File: src/rtl/irq_controller.sv
// Fixed-priority interrupt controller: latches edge-triggered requests and sequences
// jump/restore pulses to the PC stage. Define IRQ_SYNC_EN to add 2-flop input synchronizers.
module irq_controller #(
    parameter int NUM_IRQ = 4,
    parameter int ID_W    = 2
) (
    input  logic               clk,
    input  logic               rst_n,
    input  logic [NUM_IRQ-1:0] irq,
    input  logic               ie_wr_en,
    input  logic [NUM_IRQ:0]   ie_wr_data,
    input  logic               take_ok,
    input  logic               reti,
    output logic               interrupt_jump,
    output logic               interrupt_clear_status,
    output logic [ID_W-1:0]    irq_id,
    output logic [NUM_IRQ-1:0] pending,
    output logic               in_service
);

    typedef enum logic [1:0] {
        S_IDLE    = 2'd0,
        S_SERVICE = 2'd1,
        S_RETURN  = 2'd2
    } state_t;

    state_t              r_state;
    state_t              w_state_next;
    logic [NUM_IRQ-1:0]  r_irq_prev;
    logic [NUM_IRQ:0]    r_ie;
    logic [NUM_IRQ-1:0]  r_pending;
    logic [ID_W-1:0]     r_irq_id;
    logic                r_jump;
    logic                r_clr;

    logic [NUM_IRQ-1:0]  w_irq_src;
    logic [NUM_IRQ-1:0]  w_edge;
    logic [NUM_IRQ-1:0]  w_eligible;
    logic [NUM_IRQ-1:0]  w_clear;
    logic [ID_W-1:0]     w_take_id;
    logic                w_any;
    logic [NUM_IRQ-1:0]  w_pend_next;
    logic [ID_W-1:0]     w_id_next;
    logic                w_jump_next;
    logic                w_clr_next;

`ifdef IRQ_SYNC_EN
    logic [NUM_IRQ-1:0] r_sync1;
    logic [NUM_IRQ-1:0] r_sync2;

    always_ff @(posedge clk or negedge rst_n) begin
        if (!rst_n) begin
            r_sync1 <= '0;
            r_sync2 <= '0;
        end else begin
            r_sync1 <= irq;
            r_sync2 <= r_sync1;
        end
    end

    assign w_irq_src = r_sync2;
`else
    assign w_irq_src = irq;
`endif

    assign w_edge = w_irq_src & ~r_irq_prev;

    genvar gi;
    generate
        for (gi = 0; gi < NUM_IRQ; gi++) begin : g_elig
            assign w_eligible[gi] = r_pending[gi] & r_ie[gi] & r_ie[NUM_IRQ];
        end
    endgenerate

    // Scan high-to-low so the lowest eligible index is the last one written.
    always_comb begin
        w_take_id = '0;
        w_clear   = '0;
        for (int i = NUM_IRQ - 1; i >= 0; i--) begin
            if (w_eligible[i]) begin
                w_take_id  = ID_W'(i);
                w_clear    = '0;
                w_clear[i] = 1'b1;
            end
        end
    end

    assign w_any = |w_eligible;

    always_comb begin
        w_state_next = r_state;
        w_jump_next  = 1'b0;
        w_clr_next   = 1'b0;
        w_id_next    = r_irq_id;
        w_pend_next  = r_pending | w_edge;
        case (r_state)
            S_IDLE: begin
                if (take_ok && w_any) begin
                    w_state_next = S_SERVICE;
                    w_jump_next  = 1'b1;
                    w_id_next    = w_take_id;
                    // A fresh edge on the winning line re-arms it.
                    w_pend_next  = (r_pending & ~w_clear) | w_edge;
                end
            end
            S_SERVICE: begin
                if (reti) begin
                    w_state_next = S_RETURN;
                    w_clr_next   = 1'b1;
                end
            end
            S_RETURN: w_state_next = S_IDLE;
            default:  w_state_next = S_IDLE;
        endcase
    end

    always_ff @(posedge clk or negedge rst_n) begin
        if (!rst_n) begin
            r_state    <= S_IDLE;
            r_irq_prev <= '0;
            r_ie       <= '0;
            r_pending  <= '0;
            r_irq_id   <= '0;
            r_jump     <= 1'b0;
            r_clr      <= 1'b0;
        end else begin
            r_state    <= w_state_next;
            r_irq_prev <= w_irq_src;
            r_pending  <= w_pend_next;
            r_irq_id   <= w_id_next;
            r_jump     <= w_jump_next;
            r_clr      <= w_clr_next;
            if (ie_wr_en) begin
                r_ie <= ie_wr_data;
            end
        end
    end

    assign interrupt_jump         = r_jump;
    assign interrupt_clear_status = r_clr;
    assign irq_id                 = r_irq_id;
    assign pending                = r_pending;
    assign in_service             = (r_state != S_IDLE);

endmodule

File: config.mk
export PLATFORM = asap7
export DESIGN_NAME = irq_controller
export DESIGN_NICKNAME = d
export VERILOG_FILES = /design/src/rtl/irq_controller.sv
export SDC_FILE = /design/constraint.sdc
export NUM_CORES = 1
export LEC_CHECK = 0
export ABC_AREA = 1
export BUFFER_PORTS_ARGS = -buffer_cell BUFx3_ASAP7_75t_R
export CAP_MARGIN = 25
export CORE_ASPECT_RATIO = 1.4
export CORE_UTILIZATION = 48
export CORNER = TC
export CTS_CLUSTER_DIAMETER = 25
export CTS_CLUSTER_SIZE = 20
export DETAILED_ROUTE_END_ITERATION = 7
export GPL_TIMING_DRIVEN = 0
export PLACE_DENSITY_LB_ADDON = 0.08
export REMOVE_ABC_BUFFERS = 1
export SYNTH_ARGS = -nofsm -noshare
export SYNTH_HDL_FRONTEND = slang
export SYNTH_SLANG_ARGS = --single-unit
File: constraint.sdc
# times in ps, capacitances in fF
create_clock -name clk -period 180 [get_ports clk]
set_input_delay 27 -clock clk [delete_from_list [all_inputs] [get_ports clk]]
set_output_delay 27 -clock clk [all_outputs]
set_load 2 [all_outputs]
# Word level (Yosys, flattened, before mapping)
# Cells that the tools add are included.
[classes] muxes=17 n_bitwise=14 reduce_logical=6 eq_ne=3
[ops] cell="4-bit 2-to-1 mux" n=6
[ops] cell="2-bit 2-to-1 mux" n=6
[ops] cell="1-bit AND" n=8
[ops] cell="4-bit AND" n=2
[ops] cell="4-bit NOT" n=2
[ops] cell="4-bit bitwise OR" n=2
[ops] cell="1-bit 2-to-1 mux" n=4
[ops] cell="2-bit inequality test, second input constant" n=2
[ops] cell="2-bit one-hot mux with 2 select lines" n=1
[ops] cell="2-bit AND reduction" n=2
[ops] cell="4-bit OR reduction" n=1
[ops] cell="2-bit by 1-bit == test with 1-bit output, second input constant" n=1
[ops] cell="2-bit zero test" n=1
[ops] cell="2-bit nonzero test" n=1
[ops] cell="1-bit logical AND" n=1
[word_totals] ff_bits=19 elab_cells=47 output_inout_bits=9

# Longest topological paths before layout
# Gate-level depths: netlist of run 1.
[logic_depth] word_depth=11 mapped_depth=6

# Worst setup path after synthesis of run 1
# No wires, ideal clock.
[synth_timing] path_type="register to register" start="register r_state[1]" end="register r_state[0]" arrival_ps=184.2 stages_incl_launch_ff=6 slack_ps=-22.8 cell_sequence="DFFASRHQNx1 NAND2x2 NOR2x2 OAI21x1 NAND2x2 OR2x6"
[synth_between] elab_chain_cells=3 elab_cells_between_ends=6 cone_classes="eq/ne (3); mux (1); reduce/logical (2)"
[synth_rtl] item="start, declared" line_no="27" rtl="state_t r_state;"
[synth_rtl] item="start signal, assigned" line_no="127" rtl="r_state <= w_state_next;"
[synth_rtl] item="2-bit by 1-bit == test with 1-bit output / 2-bit zero test (equally long branches)" line_no="96" rtl="case (r_state)"
[synth_rtl] item="2-bit inequality test (no source line)"
[synth_rtl] item="2-bit AND reduction (no source line)"
# Parallel ways exist; a longest one is shown, timed or not.
# A chain may end at the register's enable or synchronous reset.

# Worst setup path in the final report of run 1
[layout_timing] start="register r_ie[4]" end="register r_state[0]"
[layout_between] elab_chain_cells=5 elab_cells_between_ends=8 cone_classes="eq/ne (1); bitwise (4); reduce/logical (3)"
[layout_rtl] item="start, declared" line_no="30" rtl="logic [NUM_IRQ:0] r_ie;"
[layout_rtl] item="start signal, assigned" line_no="134" rtl="r_ie <= ie_wr_data;"
[layout_rtl] item="1-bit AND" line_no="71" rtl="assign w_eligible[gi] = r_pending[gi] & r_ie[gi] & r_ie[NUM_IRQ];"
[layout_rtl] item="4-bit OR reduction (*)" line_no="88" rtl="assign w_any = |w_eligible;"
[layout_rtl] item="1-bit logical AND (*)" line_no="98" rtl="if (take_ok && w_any) begin"
[layout_rtl] item="2-bit inequality test (no source line) (*)"
[layout_rtl] item="2-bit AND reduction (no source line) (*)"
# Every way passes the cells marked *; elsewhere a longest branch is shown, timed or not.

==> results of run 1 <==
-- metrics by stage --
step           TNS, ps  hold WS, ps  setup slack, ps  instances
2_1_floorplan     -311         5.84            -46.7        103
3_3_place_gp      -428         32.0            -62.6        171
3_5_place_dp      -434         32.1            -65.5        171
4_1_cts           -285         4.26            -32.8        200
5_1_grt           -312         4.55            -33.3        206
6_report          -241         6.58            -30.3        206
-- cell usage after synthesis (all sizes together) --
| library cell | n |
|---|---|
| DFFASRHQN | 19 |
| BUF | 2 |
| AOI21 | 2 |
| TIEHI | 1 |
| NOR3 | 6 |
| INV | 15 |
| NAND3 | 3 |
| AO21 | 6 |
| OAI21 | 4 |
| OR2 | 1 |
| NAND2 | 11 |
| OA21 | 2 |
| AOI22 | 1 |
| AND3 | 3 |
| NOR2 | 11 |
-- worst register-to-register path, delay by kind of cell, from the launching register on --
family                 cells  stage delay (ps)
DFF                        1               72
and+or+nand+nor            3               67
buffers and inverters      1               33
AOI/OAI and AO/OA          1               24
-- logic make-up after synthesis --
| group | share of synthesized area [%] |
|---|---|
| flops | 52.7 |
| other cells | 0.320 |
| compound gates | 11.5 |
| simple gates | 29.1 |
| buf+inv | 6.40 |
-- flip-flops by register name (all words and copies together), names as in the netlist --
name and count:
interrupt_clear_status 1, irq_id 2, r_state 2, r_ie 5
interrupt_jump 1, pending 4, r_irq_prev 4
-- power breakdown --
part	internal, mW	switching [mW]
registers	0.131	0.0197
clock network	0.0227	0.0378
logic	0.0805	0.0757
-- cell usage in the layout (no fill, tap or decap) --
| cell type | netlist | layout |
|---|---|---|
| BUFx2 | 1 | 20 |
| INVx1 | 15 | 13 |
| OA21x2 | 2 | 2 |
| DFFASRHQNx1 | 19 | 19 |
| NAND3x1 | 3 | 3 |
| NOR3x1 | 6 | 4 |
| OR2x6 | 1 | 1 |
| OAI21x1 | 4 | 4 |
| INVx2 | 0 | 2 |
| NAND2x2 | 2 | 2 |
| NOR2x2 | 1 | 4 |
| NAND2x1 | 9 | 9 |
| AND3x1 | 3 | 3 |
| AO21x1 | 6 | 6 |
| NOR3x2 | 0 | 2 |
| AOI21x1 | 2 | 2 |
| BUFx6f | 1 | 2 |
| NOR2x1 | 10 | 7 |
| TIEHIx1 | 1 | 19 |
| BUFx3 | 0 | 35 |
| AOI22x1 | 1 | 1 |
-- worst paths after layout --
path,start,cells after the start,to
max,r_ie[4]$_DFFE_PN0P_,5,r_state[0]$_DFFE_PN0P_
min,ie_wr_en,2,r_ie[3]$_DFFE_PN0P_
max reg2reg,r_ie[4]$_DFFE_PN0P_,5,r_state[0]$_DFFE_PN0P_
min reg2reg,r_irq_prev[3]$_DFF_PN0_,2,pending[3]$_DFF_PN0_
max in group asynchronous,rst_n,3,r_ie[4]$_DFFE_PN0P_
min in group asynchronous,rst_n,3,r_state[1]$_DFFE_PN0P_
-- layer usage --
| layer | track usage (%) | vias up |
|---|---|---|
| M2 | 9.06 | 535 |
| M1 | - | 396 |
| M5 | 2.61 | 0 |
| M6 | 0 | 0 |
| M3 | 12.7 | 32 |
| M7 | 0 | - |
| M4 | 2.27 | 16 |
-- layout make-up --
class	count	area share [%]
well taps	46	6.43
tie cells	19	3.98
clock buffers	4	1.40
flip-flops and latches	19	34.5
inverters	15	3.28
repair buffers	53	21.7
multi-input cells	50	28.7
-- what timing repair did --
item | CTS | global route
setup buffers | 9 | 6
hold endpoints to repair | 33 | 0
gates resized for setup | 4 | 6
setup endpoints to repair | 13 | 15
hold buffers | 16 | 0
pin swaps | 5 | 5
==> impl_metrics.py, run 1 <==
metrics = {
    "clocking": {
        "h-tree-depth": 1,
        "clockRootBuffer": "BUFx2",
        "cts.sinks": 19,
        "cts_tree": "done",
        "cts_buffers": 3,
        "insertion_delay_ps": 46,
        "clk_pin_slew_worst_paths_ps": 32,
        "clk_path_buf_depth": 2,
    },
    "timing": {
        "rsz0062_at_grt": "yes",
        "period_share_pct": 117,
        "period_needed_ps": 210,
        "relSlewSlack_pct": 74.1,
        "drv_slew": 0,
        "timing.final.ws_setup_ps": -30.3,
        "finalClockSkew_ps": 3.40,
        "setup_viol": 14,
        "hold_violations": 0,
        "timing.fmax_mhz": 4750,
        "tightestPinTransition_ps": 82.9,
    },
    "min_path": {
        "min_path_type": "in -> reg",
    },
    "worst_setup_path": {
        "cp_cell_sequence": "BUFx3, NOR3x1, OAI21x1, NAND2x2, OR2x6",
        "cp_slowest_stage_delay_ps": 72,
        "crit_family": "flip-flops",
        "endpoint_kind": "flip-flop",
        "cp.arrival_ps": 241,
        "crit_required_ps": 211,
        "crit_fanout": 3,
        "path_class": "reg -> reg",
        "crit_slowest_cell": "DFFASRHQNx1",
        "start_kind": "flip-flop",
        "cp_num_buf_inv": 1,
        "rrSetupSlack_ps": -30,
    },
    "cells_and_area": {
        "final_area_um2": 20.9,
        "area_delta_synth_final_pct": 52.6,
        "multi_input_area_um2": 5.99,
        "n_fill_cell": 157,
        "ff_latch_area_um2": 7.20,
        "final_core_util_pct": 75.0,
        "num_antenna_cells": 0,
        "layout.nets": 175,
        "drive_gt1_share_pct": 43.8,
    },
    "routing": {
        "drtIter0Drc": 22,
        "wl_m3_um": 135,
        "viasPerCell": 4.75,
        "vias": 979,
        "finalWirelength_um": 240,
        "dr_wl_m4_um": 14,
        "drc": 0,
        "ant_nets": 0,
        "m2_length_um": 76,
        "routed.top_layer": "M5",
        "dr.pass1.iters": 3,
        "post_drt_wl_per_cell_um": 1.17,
    },
    "die": {
        "dieArea_um2": 54.1,
        "ios": 23,
        "start_util_pct": 49.1,
        "die_w_um": 6.51,
        "core_area_um2": 27.8,
        "die_h_um": 8.32,
        "rows": 23,
    },
    "yosys": {
        "synth_area_leaders": "DFFASRHQNx1, NOR3x1, NOR2x1, NAND2x1, INVx1",
        "post-synth-top-area-fraction_pct": 52.7,
        "ys_seq_area_share_pct": 52.7,
        "synth_cell_type_count": 18,
        "ys_ff_latch": 19,
        "syn_area_um2": 13.7,
        "yosysTopAreaCell": "DFFASRHQNx1",
        "synthCells": 87,
        "syn_avg_cell_area_um2": 0.157,
        "ys.warnings.count": 1,
    },
    "status": {
        "status": "complete, but fails checks",
        "violations": "negative setup slack",
    },
    "pwr": {
        "leakagePower_nw": 14.8,
        "power_density_nw_per_um2": 17600,
        "total_power_mw": 0.367,
        "peakVddDrop_v": 0.00849,
    },
    "global_route": {
        "grt_use_total_pct": 5.51,
        "overflow": 0,
        "first_global_vias": 974,
        "grt_pass1_wl_um": 380,
        "grt_max_degree": 20,
    },
    "run": {
        "maxCapViolCount": 0,
    },
    "placement": {
        "place_area_um2": 17.5,
        "place_congestion": 0.477,
        "hpwl_um": 170,
        "numPortBuffers": 22,
    },
}
(Power assumes the default switching activity.)
==> run 2, diff against run 1 <==
- CELL_PAD_IN_SITES_DETAIL_PLACEMENT: default -> 0
- CELL_PAD_IN_SITES_GLOBAL_PLACEMENT: default -> 1
- CORE_UTILIZATION: 48 -> 39
==> impl_metrics.py, run 2 (synthesized netlist as in run 1, its figures left out) <==
metrics = {
    "placement": {
        "dp_cells": 175,
        "place_congestion": 0.502,
        "pre_cts_ws_ps": -63.4,
        "hpwl_um": 170,
        "numPortBuffers": 22,
    },
    "global_route": {
        "grt_pass1_wl_um": 412,
        "grt_max_degree": 20,
        "grt_use_total_pct": 5.17,
        "overflow": 0,
        "first_global_vias": 1000,
    },
    "cells_and_area": {
        "ff_latch_area_um2": 7.20,
        "area_delta_synth_final_pct": 53.6,
        "largest_register_ffs": 5,
        "n_fill_cell": 194,
        "num_antenna_cells": 0,
        "layout_common_cells": "BUFx3, BUFx2, DFFASRHQNx1, TIEHIx1, INVx1",
        "multi_input_area_um2": 5.95,
        "layout.nets": 175,
        "stdcell_count": 210,
        "drive_gt1_share_pct": 42.5,
        "regMostFlops": "r_ie",
        "final_core_util_pct": 62.7,
        "final_common_cell": "BUFx3",
    },
    "clocking": {
        "insertion_delay_ps": 46,
        "clk_pin_slew_worst_paths_ps": 34,
        "clockRootBuffer": "BUFx2",
        "cts_buffers": 3,
        "cts_tree": "done",
        "h-tree-depth": 1,
        "clk_path_buf_depth": 2,
        "cts.sinks": 19,
    },
    "worst_setup_path": {
        "endpoint_kind": "flip-flop",
        "start_kind": "flip-flop",
        "cp_cell_sequence": "BUFx6f, NOR2x1, NAND2x1, NOR2x1, AO21x1, NAND2x1",
        "reg2reg_from": "r_ie[4]$_DFFE_PN0P_",
        "cp_slowest_stage_delay_ps": 76,
        "crit_required_ps": 209,
        "cp.arrival_ps": 237,
        "crit_slowest_cell": "DFFASRHQNx1",
        "crit_start": "r_ie[4]$_DFFE_PN0P_",
        "path_class": "reg -> reg",
        "crit_fanout": 4,
    },
    "timing": {
        "period_share_pct": 116,
        "rsz0062_at_grt": "yes",
        "timing.fmax_mhz": 4810,
        "hold_violations": 0,
        "finalClockSkew_ps": 4.01,
        "timing.final.ws_setup_ps": -28.0,
        "period_needed_ps": 208,
        "tightestPinTransition_ps": 80.9,
        "drv_slew": 0,
        "setup_viol": 12,
        "relSlewSlack_pct": 74.7,
        "final.setup.tns_ps": -207,
    },
    "status": {
        "status": "complete, but fails checks",
        "violations": "negative setup slack",
    },
    "die": {
        "ios": 23,
        "die_h_um": 9.01,
        "die_w_um": 7.00,
        "core_area_um2": 33.5,
        "start_util_pct": 40.8,
        "dieArea_um2": 63.1,
        "rows": 25,
    },
    "routing": {
        "vias": 933,
        "drc": 0,
        "dr.pass1.iters": 2,
        "m2_length_um": 80,
        "post_drt_wl_per_cell_um": 1.08,
        "dr_wl_m4_um": 12,
        "viasPerCell": 4.44,
        "wl_m3_um": 122,
        "ant_nets": 0,
        "finalWirelength_um": 226,
        "drtIter0Drc": 13,
    },
    "pwr": {
        "power_density_nw_per_um2": 18400,
        "sw_frac_of_total_pct": 34.6,
        "pwr-share-clk_pct": 20.5,
        "leakagePower_nw": 14.8,
        "intPower_mw": 0.252,
        "p_comb_share_pct": 40.6,
        "share_seq_of_total_power_pct": 38.9,
        "peakVddDrop_v": 0.00569,
        "switchingPower_mw": 0.134,
    },
    "min_path": {
        "hold_start": "ie_wr_en",
        "min_path_type": "in -> reg",
    },
    "run": {
        "maxCapViolCount": 0,
    },
}
-- run 2: cell type report --
cell class | instances | share of cell area (%)
Sequential cell | 19 | 34.3
Multi-Input combinational cell | 50 | 28.3
Timing Repair Buffer | 53 | 21.2
Tap cell | 50 | 6.94
Tie cell | 19 | 3.96
Inverter | 15 | 3.26
Clock buffer | 4 | 2.01
-- run 2: timing repair --
item / CTS / global route
pin swaps: 8 / 8
setup endpoints to repair: 13 / 15
hold buffers: 16 / 0
gates resized for setup: 4 / 2
hold endpoints to repair: 33 / 0
setup buffers: 11 / 4
-- run 2: critical path: cells and delay by family, from the launching register on --
kind / cells / cell delay, ps
simple gates: 4 / 59
buf+inv: 1 / 29
compound gates: 1 / 26
flops: 1 / 76
-- run 2: path summary, 6_finish.rpt --
kind                                           endpoint  slack [ps]  cells after the start
worst min register to register     pending[3]$_DFF_PN0_          60                      2
max in group asynchronous       r_irq_prev[2]$_DFF_PN0_         142                      3
worst max register to register     pending[2]$_DFF_PN0_         -28                      6
min in group asynchronous        r_state[0]$_DFFE_PN0P_          14                      3
worst min-delay path                r_ie[3]$_DFFE_PN0P_           4                      2
worst max-delay path               pending[2]$_DFF_PN0_         -28                      6
-- run 2: power by group through the flow --
stage | clock network [mW] | logic (mW) | registers (mW)
floorplan | 0 | 0.0794 | 0.154
global placement | 0 | 0.118 | 0.156
detailed placement | 0 | 0.120 | 0.156
CTS | 0.0808 | 0.146 | 0.150
global route | 0.0836 | 0.165 | 0.152
finish | 0.0793 | 0.157 | 0.150
-- run 2: metal layers --
layer,vias up,track usage [%],part of all wire [%]
M1,394,-,-
M2,495,9.66,35
M3,32,11.2,54
M4,12,1.84,5.3
M5,0,2.44,5.3
M6,0,0,0
M7,-,0,0
-- run 2: metrics by stage --
step / hold slack, ps / instance area [um2] / power, mW
after floorplan: 5.84 / 14.2 / 0.234
after global placement: 32.0 / 17.6 / 0.274
after detailed placement: 32.1 / 17.6 / 0.276
after CTS: 1.85 / 20.5 / 0.377
after global routing: 3.03 / 21.0 / 0.401
final: 3.70 / 21.0 / 0.386
==> run 3, diff against run 2 <==
- CORE_MARGIN: default -> 1.2
==> impl_metrics.py, run 3 (synthesized netlist as in run 1, its figures left out) <==
metrics = {
    "status": {
        "status": "complete, but fails checks",
        "violations": "negative setup slack",
    },
    "die": {
        "start_util_pct": 41.2,
        "ios": 23,
        "die_w_um": 7.40,
        "core_area_um2": 33.2,
        "die_h_um": 9.41,
        "rows": 25,
        "dieArea_um2": 69.6,
    },
    "routing": {
        "finalWirelength_um": 244,
        "post_drt_wl_per_cell_um": 1.13,
        "viasPerCell": 4.59,
        "drtIter0Drc": 8,
        "dr.pass1.iters": 2,
        "vias": 992,
        "ant_nets": 0,
        "drc": 0,
    },
    "cells_and_area": {
        "final_common_cell": "BUFx3",
        "layout.nets": 181,
        "largest_register_ffs": 5,
        "num_antenna_cells": 0,
        "layout_common_cells": "BUFx3, BUFx2, DFFASRHQNx1, TIEHIx1, INVx1",
        "final_area_um2": 21.8,
        "area_delta_synth_final_pct": 59.2,
        "regMostFlops": "r_ie",
        "drive_gt1_share_pct": 45.8,
        "final_core_util_pct": 65.6,
    },
    "timing": {
        "timing.final.ws_setup_ps": -32.8,
        "hold_violations": 0,
        "final.setup.tns_ps": -266,
        "relSlewSlack_pct": 74.4,
        "rsz0062_at_grt": "yes",
        "finalClockSkew_ps": 3.79,
        "drv_slew": 0,
        "tightestPinTransition_ps": 82.0,
        "period_share_pct": 118,
        "timing.fmax_mhz": 4700,
        "period_needed_ps": 213,
        "setup_viol": 14,
        "finalHoldWorstSlack_ps": 6.62,
    },
    "worst_setup_path": {
        "cp_slowest_stage_delay_ps": 79,
        "start_kind": "flip-flop",
        "crit_fanout": 3,
        "crit_start": "r_ie[4]$_DFFE_PN0P_",
        "crit_slowest_cell": "DFFASRHQNx1",
        "cp_cell_sequence": "BUFx3, NOR3x1, OAI21x1, NAND2x2, OR2x6",
        "cp.arrival_ps": 243,
        "reg2reg_from": "r_ie[4]$_DFFE_PN0P_",
        "crit_required_ps": 210,
        "endpoint_kind": "flip-flop",
        "path_class": "reg -> reg",
    },
    "placement": {
        "place_area_um2": 17.6,
        "hpwl_um": 181,
        "place_congestion": 0.462,
        "numPortBuffers": 22,
    },
    "min_path": {
        "hold_start": "ie_wr_en",
        "min_path_type": "in -> reg",
    },
    "global_route": {
        "overflow": 0,
        "grt_pass1_wl_um": 410,
        "busiest_layer": "M3",
        "grt_util_m3_pct": 10.3,
        "grt_max_degree": 20,
        "grt_util_m4_pct": 2.01,
        "grt_use_total_pct": 4.77,
        "first_global_vias": 1023,
        "use_m2_pct": 8.13,
    },
    "clocking": {
        "clk_path_buf_depth": 2,
        "cts_tree": "done",
        "h-tree-depth": 1,
        "cts_buffers": 3,
        "clk_pin_slew_worst_paths_ps": 32,
        "insertion_delay_ps": 46,
        "clockRootBuffer": "BUFx2",
        "cts.sinks": 19,
    },
    "pwr": {
        "power_density_nw_per_um2": 17800,
        "leakagePower_nw": 16.2,
        "peakVddDrop_v": 0.00735,
    },
    "run": {
        "maxCapViolCount": 0,
    },
}
==> run 3: layer usage <==
| layer | share of wire (%) | wire length (um) | up-vias |
|---|---|---|---|
| M2 | 31 | 75 | 532 |
| M6 | 0 | 0 | 0 |
| M4 | 8.2 | 20 | 13 |
| M5 | 5.7 | 14 | 0 |
| M3 | 55 | 133 | 41 |
| M7 | 0 | 0 | - |
| M1 | - | - | 406 |
==> run 3: where the power goes <==
group	internal [mW]	switching [mW]
clock network	0.0227	0.0372
logic	0.0972	0.0810
registers	0.131	0.0191
total	0.251	0.137
==> run 3: final cells by class <==
| type | count | area, um2 |
|---|---|---|
| inverter | 15 | 0.700 |
| clock buffer | 4 | 0.292 |
| tap | 50 | 1.46 |
| fill | 207 | 11.4 |
| multi-input combinational | 50 | 6.01 |
| timing repair buffer | 59 | 5.28 |
| sequential | 19 | 7.20 |
| tie | 19 | 0.831 |
==> run 3: worst max-delay path: cells and delay by family (launching register included) <==
kind / cells / cell delay [ps]
flops: 1 / 79
simple gates: 3 / 65
buf+inv: 1 / 31
compound gates: 1 / 22
==> run 3: through the flow <==
| stage | setup WS (ps) | power [mW] | instances |
|---|---|---|---|
| 6_report | -32.8 | 0.388 | 216 |
| 5_1_grt | -39.1 | 0.405 | 216 |
| 4_1_cts | -34.8 | 0.367 | 209 |
| 3_5_place_dp | -66.6 | 0.276 | 175 |
| 3_3_place_gp | -64.8 | 0.275 | 175 |
| 2_1_floorplan | -46.7 | 0.234 | 103 |
==> run 3: worst paths after layout <==
check / endpoint / slack, ps / depth (start not counted)
hold reg to reg: pending[2]$_DFF_PN0_ / 58 / 2
setup reg to reg: r_state[0]$_DFFE_PN0P_ / -33 / 5
setup / recovery: r_state[0]$_DFFE_PN0P_ / -33 / 5
hold / removal: r_ie[3]$_DFFE_PN0P_ / 7 / 2
min in group asynchronous: interrupt_clear_status$_DFF_PN0_ / 15 / 3
max in group asynchronous: r_irq_prev[2]$_DFF_PN0_ / 141 / 3
==> run 3: timing repair <==
action	in CTS	in global routing
gates resized for setup	5	4
gates cloned	0	0
endpoints found under the setup margin	13	16
hold endpoints to repair	33	0
setup buffers	14	7
hold buffers	16	0
pin swaps	6	5
